--- config.mk ---
export PLATFORM = ihp-sg13g2
export DESIGN_NAME = gen_burst_fsm
export DESIGN_NICKNAME = d
export VERILOG_FILES = /design/src/rtl/gen_burst_fsm.sv
export SDC_FILE = /design/constraint.sdc
export NUM_CORES = 1
export LEC_CHECK = 0
export ABC_CLOCK_PERIOD_IN_PS = 2100
export BUFFER_PORTS_ARGS = -buffer_cell sg13g2_buf_2
export CELL_PAD_IN_SITES_DETAIL_PLACEMENT = 0
export CELL_PAD_IN_SITES_GLOBAL_PLACEMENT = 1
export CORE_MARGIN = 30
export CORE_UTILIZATION = 46
export DETAILED_ROUTE_END_ITERATION = 7
export PLACE_DENSITY = 0.83
export SLEW_MARGIN = 20
export SYNTH_ARGS = -nofsm -noshare
export SYNTH_HDL_FRONTEND = slang
export SYNTH_SLANG_ARGS = --single-unit
--- constraint.sdc ---
create_clock -name clk -period 2.1 [get_ports clk]
set_input_delay 0.21 -clock clk [delete_from_list [all_inputs] [get_ports clk]]
set_output_delay 0.21 -clock clk [all_outputs]
set_load 0.02 [all_outputs]
--- src/rtl/gen_burst_fsm.sv ---
// Burst generator control FSM: IDLE/CONFI/GEN/DONE sequencing, pattern address and FIFO write strobe.
// Optional build macro GEN_CONT_MODE_EN: burst length 0 means unbounded generation.
module gen_burst_fsm #(
    parameter int DEPTH  = 16,
    parameter int ADDR_W = $clog2(DEPTH),
    parameter int CNT_W  = 8
) (
    input  logic              clk,
    input  logic              rst,
    input  logic              enh_conf_i,
    input  logic              en_low_i,
    input  logic [CNT_W-1:0]  burst_len_i,
    input  logic              full_i,
    output logic              clrh_addr_fsm,
    output logic              enh_config_fsm,
    output logic              enh_gen_fsm,
    output logic              wr_en_o,
    output logic [ADDR_W-1:0] addr_o,
    output logic [CNT_W-1:0]  wr_cnt_o,
    output logic              done_o,
    output logic [1:0]        state_o
);

    localparam logic [1:0] S_IDLE  = 2'd0;
    localparam logic [1:0] S_CONFI = 2'd1;
    localparam logic [1:0] S_GEN   = 2'd2;
    localparam logic [1:0] S_DONE  = 2'd3;

    localparam logic [ADDR_W-1:0] ADDR_LAST = ADDR_W'(DEPTH - 1);

    logic [1:0]        state, state_nxt;
    logic [ADDR_W-1:0] addr;
    logic [CNT_W-1:0]  wr_cnt, wr_cnt_inc, len_q;
    logic              in_gen, len_zero, burst_done, last_wr, wr_en, enter_gen, clr;

    assign in_gen   = (state == S_GEN);
    assign len_zero = (len_q == '0);
    assign last_wr  = !len_zero && (wr_cnt == len_q - CNT_W'(1));

`ifdef GEN_CONT_MODE_EN
    localparam logic [CNT_W-1:0] CNT_MAX = '1;
    // Zero length is unbounded; the counter saturates instead of wrapping.
    assign burst_done = !len_zero && (wr_cnt >= len_q);
    assign wr_cnt_inc = (wr_cnt == CNT_MAX) ? wr_cnt : wr_cnt + CNT_W'(1);
`else
    assign burst_done = (wr_cnt >= len_q);
    assign wr_cnt_inc = wr_cnt + CNT_W'(1);
`endif

    assign wr_en = in_gen && !full_i && !burst_done;

    always_comb begin
        state_nxt = state;
        if (enh_conf_i)
            state_nxt = S_CONFI;
        else if (en_low_i)
            state_nxt = S_IDLE;
        else begin
            case (state)
                S_IDLE, S_CONFI: state_nxt = S_GEN;
                S_GEN:           if ((wr_en && last_wr) || burst_done) state_nxt = S_DONE;
                default:         state_nxt = S_DONE;
            endcase
        end
    end

    assign enter_gen = (state_nxt == S_GEN) && !in_gen;
    // Clearing on the way into IDLE/CONFI makes an abandoned burst read back 0 immediately.
    assign clr = (state_nxt == S_IDLE) || (state_nxt == S_CONFI);

    always_ff @(posedge clk) begin
        if (rst) begin
            state  <= S_IDLE;
            addr   <= '0;
            wr_cnt <= '0;
            len_q  <= '0;
        end else begin
            state <= state_nxt;
            if (enter_gen)
                len_q <= burst_len_i;
            if (clr) begin
                addr   <= '0;
                wr_cnt <= '0;
            end else if (wr_en) begin
                addr   <= (addr == ADDR_LAST) ? '0 : addr + ADDR_W'(1);
                wr_cnt <= wr_cnt_inc;
            end
        end
    end

    assign clrh_addr_fsm  = (state == S_IDLE) || (state == S_CONFI);
    assign enh_config_fsm = (state == S_CONFI);
    assign enh_gen_fsm    = in_gen;
    assign done_o         = (state == S_DONE);
    assign wr_en_o        = wr_en;
    assign addr_o         = addr;
    assign wr_cnt_o       = wr_cnt;
    assign state_o        = state;

endmodule

# After elaboration in Yosys (flattened, before gate mapping)
# Cells that the tools add are included.
totals:
  ff_bits: 22
  input_bits: 13
  output_inout_bits: 19
  wordCells: 37
classes:
  add_sub_neg: 3
  order_cmp: 1
  n_eq_ne: 7
  n_mux: 5
  n_reduce_logical: 17
op_table:
  columns: ["operator", "n"]
  rows:
  - ["$add 8x1->8 const B", 1]
  - ["$eq 8x8->1", 1]
  - ["$ge 8x8->1", 1]
  - ["$logic_not 8->1", 1]
  - ["$sub 8x1->8 const B", 1]
  - ["$eq 2x2->1 const B", 3]
  - ["$mux 2", 3]
  - ["$logic_and 1x1->1", 5]
  - ["$add 4x1->4 const B", 1]
  - ["$eq 2x1->1 const B", 2]
  - ["$eq 4x4->1 const B", 1]
  - ["$logic_not 1->1", 4]
  - ["$logic_not 2->1", 2]
  - ["$mux 4", 1]
  - ["$pmux 2 s2", 1]
  - ["$reduce_or 2->1", 2]
  - ["$logic_or 1x1->1", 3]

# Longest topological paths before layout
# Gate-level depths: netlist of the first run.
depth:
  depth_word: 12
  mapped_depth: 7
  mapped_depth_nobuf: 6

# Worst setup path after synthesis of the first run
# OpenSTA, ideal clock, no wires.
synth_path:
  path_kind: "reg2reg"
  start: "register state[1] (netlist: state_o[1])"
  end: "register wr_cnt[6] (netlist: wr_cnt_o[6])"
  t_arrival_ps: 1110
  required_time_ps: 1982
  setup_slack_ps: 873
  stages_incl_launch_ff: 7
  n_path_buf: 0
  period_less_slack_ps: 1227
  cell_sequence: "dfrbpq_1 > inv_2 > nor3_2 > and4_1 > and2_1 > nand4_1 > mux2_1"
synth_between:
  elab_chain_cells: 12
  elab_cells_between_ends: 16
synth_rtl:
  columns: ["item", "line", "rtl"]
  rows:
  - ["start, declared", "31", "logic [1:0] state, state_nxt;"]
  - ["start signal, assigned", "78", "state <= state_nxt;"]
  - ["$eq 2x2->1", "36, 59", null]
  - ["$logic_and 1x1->1 (2 in a row)", "50", "assign wr_en = in_gen && !full_i && !burst_done;"]
  - ["$logic_and 1x1->1", "61", "S_GEN: if ((wr_en && last_wr) || burst_done) state_nxt = S_DONE;"]
  - ["$logic_or 1x1->1", "61", null]
  - ["$mux 2", "61", null]
  - ["$pmux 2 s2", "59", "case (state)"]
  - ["$mux 2", "56", "else if (en_low_i)"]
  - ["$mux 2", "54", "if (enh_conf_i)"]
  - ["$eq 2x1->1 or $logic_not 2->1 (tied branches)", "69", "assign clr = (state_nxt == S_IDLE) || (state_nxt == S_CONFI);"]
  - ["$logic_or 1x1->1", "69", null]
  - ["$reduce_or 2->1 (no line)", null, null]
  - ["end signal, assigned", "86", "wr_cnt <= wr_cnt_inc;"]
  - ["end, declared", "33", "logic [CNT_W-1:0] wr_cnt, wr_cnt_inc, len_q;"]
# Parallel ways exist; a longest one is shown, timed or not.
# A chain may end at the register's enable or synchronous reset.

# Worst setup path in the final report of the first run
layout_path:
  start: "register wr_cnt[6] (netlist: wr_cnt_o[6])"
  end: "output wr_en_o"
layout_between:
  elab_chain_cells: 3
layout_rtl:
  columns: ["item", "line", "rtl"]
  rows:
  - ["$ge 8x8->1", "46", "assign burst_done = (wr_cnt >= len_q);"]
  - ["$logic_not 1->1", "50", null]
  - ["$logic_and 1x1->1", "50", null]
  - ["end, declared", "17", "output logic wr_en_o,"]
# Every way passes these cells.

==> results of run 1 <==
per-layer routing:
layer   up-vias  track usage [%]  routed length [microns]
Metal1      725                -                        -
Metal2      549             10.0                     2810
Metal3       13             6.48                     2340
Metal4        0                0                       80
Metal5        -                0                        0
cell type report:
cell class	instances	area (sq um)
Multi-Input combinational cell	138	1380
Clock inverter	2	10.9
Tie cell	22	160
Inverter	12	67.1
Clock buffer	5	72.6
Timing Repair Buffer	36	319
Fill cell	318	2300
Sequential cell	22	1080
stage by stage:
| stage | area, sq um | utilization (%) | worst slack (ns) | std cells |
|---|---|---|---|---|
| final | 3080 | 57.3 | 0.646 | 237 |
| after global routing | 3080 | 57.3 | 0.556 | 237 |
| after global placement | 3000 | 55.8 | 0.792 | 230 |
| after CTS | 3080 | 57.3 | 0.634 | 237 |
| after detailed placement | 3000 | 55.8 | 0.744 | 230 |
| after floorplan | 2750 | - | 0.873 | 199 |
worst max-delay path, cell delays in order (launching register included):
cell and delay, ns:
dfrbpq_1 0.25, nand2b_1 0.13, nand3_1 0.13, a221oi_1 0.18
a21oi_2 0.17, nand2_1 0.07, inv_1 0.03, buf_2 0.09
power by group through the flow:
stage / registers (mW) / clock network [mW] / logic [mW]
2_1_floorplan: 0.591 / 0 / 0.0681
3_3_place_gp: 0.592 / 0 / 0.0866
3_5_place_dp: 0.592 / 0 / 0.0896
4_1_cts: 0.584 / 0.192 / 0.0902
5_1_grt: 0.585 / 0.207 / 0.101
6_report: 0.584 / 0.185 / 0.0910
layout by cell type, fill, tap and decap left out, types with 3 or more instances in the layout:
master and count:
buf_2 32, nand2_1 23, dfrbpq_1 22, tiehi 22, a21oi_1 17, nor2_1 16, inv_1 13, nand2b_1 11
o21ai_1 9, and2_1 9, nand3_1 7, mux2_1 7, nor2b_1 6, nand4_1 5, buf_4 5, nor3_1 4
buf_1 4, a221oi_1 3
registers in the layout (all words and copies together), names as in the netlist:
name      cells
addr_o        4
state_o       2
wr_cnt_o      8
len_q         8
worst max-delay path by stage:
stage               cells past startpoint  slack, ns           to   startpoint
CTS                                     7       0.63      wr_en_o  wr_cnt_o[6]
detailed placement                      7       0.74  wr_cnt_o[2]  wr_cnt_o[0]
floorplan                               6       0.87  wr_cnt_o[6]   state_o[1]
finish                                  7       0.65      wr_en_o  wr_cnt_o[6]
global route                            7       0.56      wr_en_o  wr_cnt_o[6]
global placement                        8       0.79  wr_cnt_o[3]     en_low_i
cells by family after synthesis:
kind of cell | Yosys count
simple gates | 93
compound gates | 34
flops | 22
buf+inv | 17
mux | 7
xor+xnor | 4
other cells | 1
synth_stat cells (3+ instances only):
cell type  count
a221oi_1       3
a21oi_1       17
nor2b_1        6
nor3_1         4
dfrbpq_1      22
nand2b_1      11
o21ai_1        9
nand2_1       23
inv_1         11
nand3_1        7
nor2_1        16
mux2_1         7
and2_1         9
nand4_1        5
buf_1          3
==> metrics.csv, run 1 <==
stage,metric,value,unit
status,status,"complete, no violations",
finish,diodes,0,
clock_network,postCtsSetupBuffers,0,
synthesis,synth-main-ff-cell,dfrbpq_1,
synthesis,synthMuxAreaShare,4.89,%
worst_setup_path,r2r-end,state_o[0],
clock_network,cts.root.buffer_cell,buf_4,
power_and_ir_drop,p_clk_share,21.5,%
sta,slew_viol_final,0,
worst_hold_path,hold_start,burst_len_i[1],
die,dieArea,18300,sq um
power_and_ir_drop,p_leak,153,nW
power_and_ir_drop,p_switching,157,uW
synthesis,synth_comb_area_leader,simple AND/OR/NAND/NOR gates,
grt,grt_max_degree,9,
clock_network,cts_resized,0,
clock_network,cts.clk_slew.worst_paths,0.05,ns
synthesis,synth_compound_area_share,13.1,%
synthesis,synth_warnings,1,
clock_network,cts_tree,built,
die,start_util,48.3,%
sta,setup_viol,0,
die,ios,32,
sta,setup_tns,0,ns
sta,fmax,688,MHz
worst_setup_path,critPathKind,register to output pin,
clock_network,ctsHoldBuffers,0,
synthesis,avgSynthCellArea,14.6,sq um
sta,drv_fanout,0,
synthesis,syn_inst,178,
power_and_ir_drop,switching_share,18.3,%
routing,dr.pass1.iters,4,
placement,hpwl,4250,microns
synthesis,ys_seq_area_share,41.5,%
synthesis,yosysTopAreaCellShare,41.5,%
die,design.core.area,5380,sq um
sta,worst_slew_pin_slew,0.440,ns
worst_setup_path,r2r-start,wr_cnt_o[6],
die,tap_cells,0,
synthesis,synth-simple-area-share,32.7,%
synthesis,ys_seq_elements,22,
routing,drt-total-wl,5230,microns
routing,viasPerCell,5.43,
die,die_w,135,microns
sta,period_share,69.2,%
power_and_ir_drop,p_int,702,uW
clock_network,clk_latency,0.19,ns
routing,ant_nets,0,
power_and_ir_drop,p_comb_share,10.6,%
synthesis,synth_xor_area_share,2.24,%
routing,post_drt_wl_per_cell,22.1,microns
grt,grt_pass1_wl,8260,microns
synthesis,syn_area,2600,sq um
worst_hold_path,min_to,len_q[1],
routing,via_count,1287,
synthesis,ys_top_cells_by_area,"dfrbpq_1 (42%), nand2_1 (6.4%), a21oi_1 (5.9%)",
worst_setup_path,ff2ff_setup_slack,0.72,ns
worst_hold_path,hp-class,input pin to register,
power_and_ir_drop,finalPower,860,uW
finish,nets,250,
sta,fin_skew,0.00527,ns
worst_setup_path,worstPathMaxFanout,8,
worst_setup_path,cp.required,1.89,ns
grt,grt_pass1_vias,1318,
synthesis,synth_top_cell_by_area,dfrbpq_1,
power_and_ir_drop,power.density,279,nW/um^2
die,fp.dieH,135,microns
sta,relSlewSlack,82.5,%
sta,fin_hold_ws,0.183,ns
worst_hold_path,whs_path_depth,3,
clock_network,cts_made_buffers,5,
worst_setup_path,end_kind,output pin,
power_and_ir_drop,power_frac_seq,67.9,%
synthesis,ys_types,31,
sta,fin_crit,1.45,ns
power_and_ir_drop,peakVddDrop,3.80,mV
finish,drive_above_1_share,17.7,%
grt,grt_antenna_before_repair,0,
sta,hold_viol,0,
worst_setup_path,start_kind,register,
worst_setup_path,crit_arrival,1.24,ns
clock_network,numClockSinks,22,
grt,grt.total_usage,4.03,%
routing,first_iter_violations,44,
grt,grt_overflow,0,
clock_network,htreeDepth,2,
clock_network,clockBufferDepth,2,
routing,drcViolationCount,0,
placement,io_buffers,31,
placement,gp_congestion,0.525,
die,rows,19,
worst_setup_path,worst_r2r_path_depth,7,
sta,grt_setup_unrepaired,false,
finish,areaGrowthSynthToFinish,18.7,%
job,maxCapViolations,0,
(Power assumes the default switching activity.)
==> inputs of run 2 (changes only) <==
- ABC_CLOCK_PERIOD_IN_PS: 2100 -> 1300
- CORE_UTILIZATION: 46 -> 39
- PLACE_DENSITY: 0.83 -> 0.75
- clock period: 2.1 -> 1.3 ns (I/O delays scaled with it)
==> metrics.csv, run 2 (synthesized netlist as in run 1, its figures left out) <==
stage,metric,value,unit,change
clock_network,cts_tree,built,,
die,rows,21,,+2
die,design.core.area,6440,sq um,+20%
clock_network,cts.clk_slew.worst_paths,0.05,ns,about the same
finish,areaGrowthSynthToFinish,29.7,%,
worst_setup_path,ff2ff_setup_slack,0.03,ns,-0.69 ns
job,maxCapViolations,0,,unchanged
die,fp.dieH,142,microns,+4.8%
die,die_w,142,microns,+4.8%
finish,seq_area,1090,sq um,+1.3%
sta,fmax,786,MHz,
sta,period_share,97.9,%,
sta,fin_skew,0.00693,ns,+0.00166 ns
clock_network,numClockSinks,22,,unchanged
sta,worst_slew_pin_slew,0.308,ns,-0.132 ns
worst_setup_path,cp.required,1.38,ns,-0.51 ns
finish,final_util,52.3,%,-5.0 points
die,dieArea,20000,sq um,+9.8%
finish,diodes,0,,unchanged
finish,multiInputGateArea,1380,sq um,+0.66%
worst_hold_path,hp-class,input pin to register,,
grt,grt.total_usage,4.32,%,+0.28 points
grt,grt_antenna_before_repair,0,,unchanged
clock_network,clockBufferDepth,2,,unchanged
clock_network,htreeDepth,2,,unchanged
power_and_ir_drop,peakVddDrop,2.80,mV,-26%
worst_hold_path,min_to,len_q[3],,
finish,nets,280,,+12%
worst_setup_path,start_kind,register,,
clock_network,cts_made_buffers,5,,unchanged
worst_setup_path,r2r-end,wr_cnt_o[2],,
finish,mostFrequentLayoutCells,"buf_2 (37), buf_1 (27), nand2_1 (22), tiehi (22)",,
clock_network,ctsHoldBuffers,0,,unchanged
placement,gp_congestion,0.515,,-1.9%
worst_setup_path,worstPathMaxFanout,6,,-2
sta,fin_crit,1.27,ns,
sta,hold_viol,0,,unchanged
die,ios,32,,unchanged
routing,dr.pass1.iters,4,,unchanged
worst_setup_path,worst_r2r_path_depth,8,,+1
worst_setup_path,crit_arrival,1.35,ns,+0.11 ns
worst_setup_path,end_kind,register,,
grt,grt_pass1_wl,9650,microns,+17%
status,status,"complete, no violations",,
worst_setup_path,r2r-start,len_q[0],,
grt,grt_pass1_vias,1490,,+13%
placement,hpwl,4760,microns,+12%
placement,io_buffers,31,,unchanged
worst_hold_path,whs_path_depth,3,,unchanged
routing,ant_nets,0,,unchanged
sta,relSlewSlack,87.7,%,+5.3 points
die,start_util,40.3,%,-8.0 points
routing,drt-total-wl,6150,microns,+17%
finish,fill_cells,406,,+28%
sta,setup_viol,0,,unchanged
power_and_ir_drop,p_leak,203,nW,+32%
routing,via_count,1452,,+13%
grt,grt_overflow,0,,unchanged
routing,first_iter_violations,78,,+77%
routing,post_drt_wl_per_cell,23.0,microns,+4.3%
sta,slew_viol_final,0,,unchanged
worst_hold_path,hold_start,burst_len_i[3],,
grt,grt_max_degree,9,,unchanged
clock_network,cts.root.buffer_cell,buf_4,,
sta,drv_fanout,0,,unchanged
sta,setup_tns,0,ns,unchanged
worst_setup_path,critPathKind,register to register,,
clock_network,clk_latency,0.20,ns,about the same
routing,viasPerCell,5.44,,+0.14%
sta,grt_setup_unrepaired,true,,
die,tap_cells,0,,unchanged
power_and_ir_drop,power.density,432,nW/um^2,+55%
finish,final_common_cell,buf_2,,
routing,drcViolationCount,0,,unchanged
finish,drive_above_1_share,22.5,%,+4.8 points
[run 2: cell types whose count changed in the layout (fill, tap and decap cells not counted), moves of 2 or more]
cell      change
buf_2         +5
dfrbpq_1      -8
buf_1        +23
buf_8         +2
dfrbpq_2      +8
[run 2: cell type report]
cell class / instances / share of cell area [%]
Clock buffer: 5 / 2.16
Clock inverter: 2 / 0.323
Inverter: 12 / 2.05
Multi-Input combinational cell: 138 / 41.1
Sequential cell: 22 / 32.4
Tie cell: 22 / 4.74
Timing Repair Buffer: 66 / 17.2
[run 2: worst max path at each step]
stage,endpoint,start
after floorplan,wr_cnt_o[6],state_o[1]
after global placement,wr_cnt_o[1],wr_cnt_o[6]
after detailed placement,wr_cnt_o[2],len_q[0]
after CTS,wr_en_o,wr_cnt_o[7]
after global routing,wr_cnt_o[4],len_q[0]
final,wr_cnt_o[2],len_q[0]
[run 2: routing by layer]
metal	vias up	GRT usage, %	wire length (microns)
Metal1	789	-	-
Metal2	637	10.8	3310
Metal3	26	6.94	2730
Metal4	0	0	107
Metal5	-	0	0
[run 2: through the flow]
step / total power [mW] / hold slack [ns] / cells / area (sq um) / setup slack [ns]
2_1_floorplan: 1.06 / 0.236 / 199 / 2750 / 0.0727
3_3_place_gp: 1.11 / 0.298 / 246 / 3120 / 0.0646
3_5_place_dp: 1.11 / 0.305 / 246 / 3120 / 0.00847
4_1_cts: 1.45 / 0.0927 / 264 / 3330 / 0.00169
5_1_grt: 1.50 / 0.0923 / 267 / 3370 / -0.0683
6_report: 1.45 / 0.0985 / 267 / 3370 / 0.0274
[run 2: worst max-delay path, stage by stage (launching register included)]
cell      delay (ns)
dfrbpq_2        0.22
nand2b_1        0.08
a221oi_1        0.16
o21ai_1         0.11
a21oi_2         0.10
buf_8           0.10
buf_2           0.08
nand4_1         0.13
mux2_1          0.17
[run 2: power breakdown]
group | switching [mW] | total [mW] | internal (mW)
combinational | 0.105 | 0.194 | 0.0889
sequential | 0.0116 | 0.944 | 0.932
clock | 0.168 | 0.316 | 0.147
[run 2: what timing repair did]
action / in CTS / in global routing
setup buffers: 11 / 3
gates resized for setup: 9 / 8
pin swaps: 4 / 7
setup endpoints to repair: 3 / 11
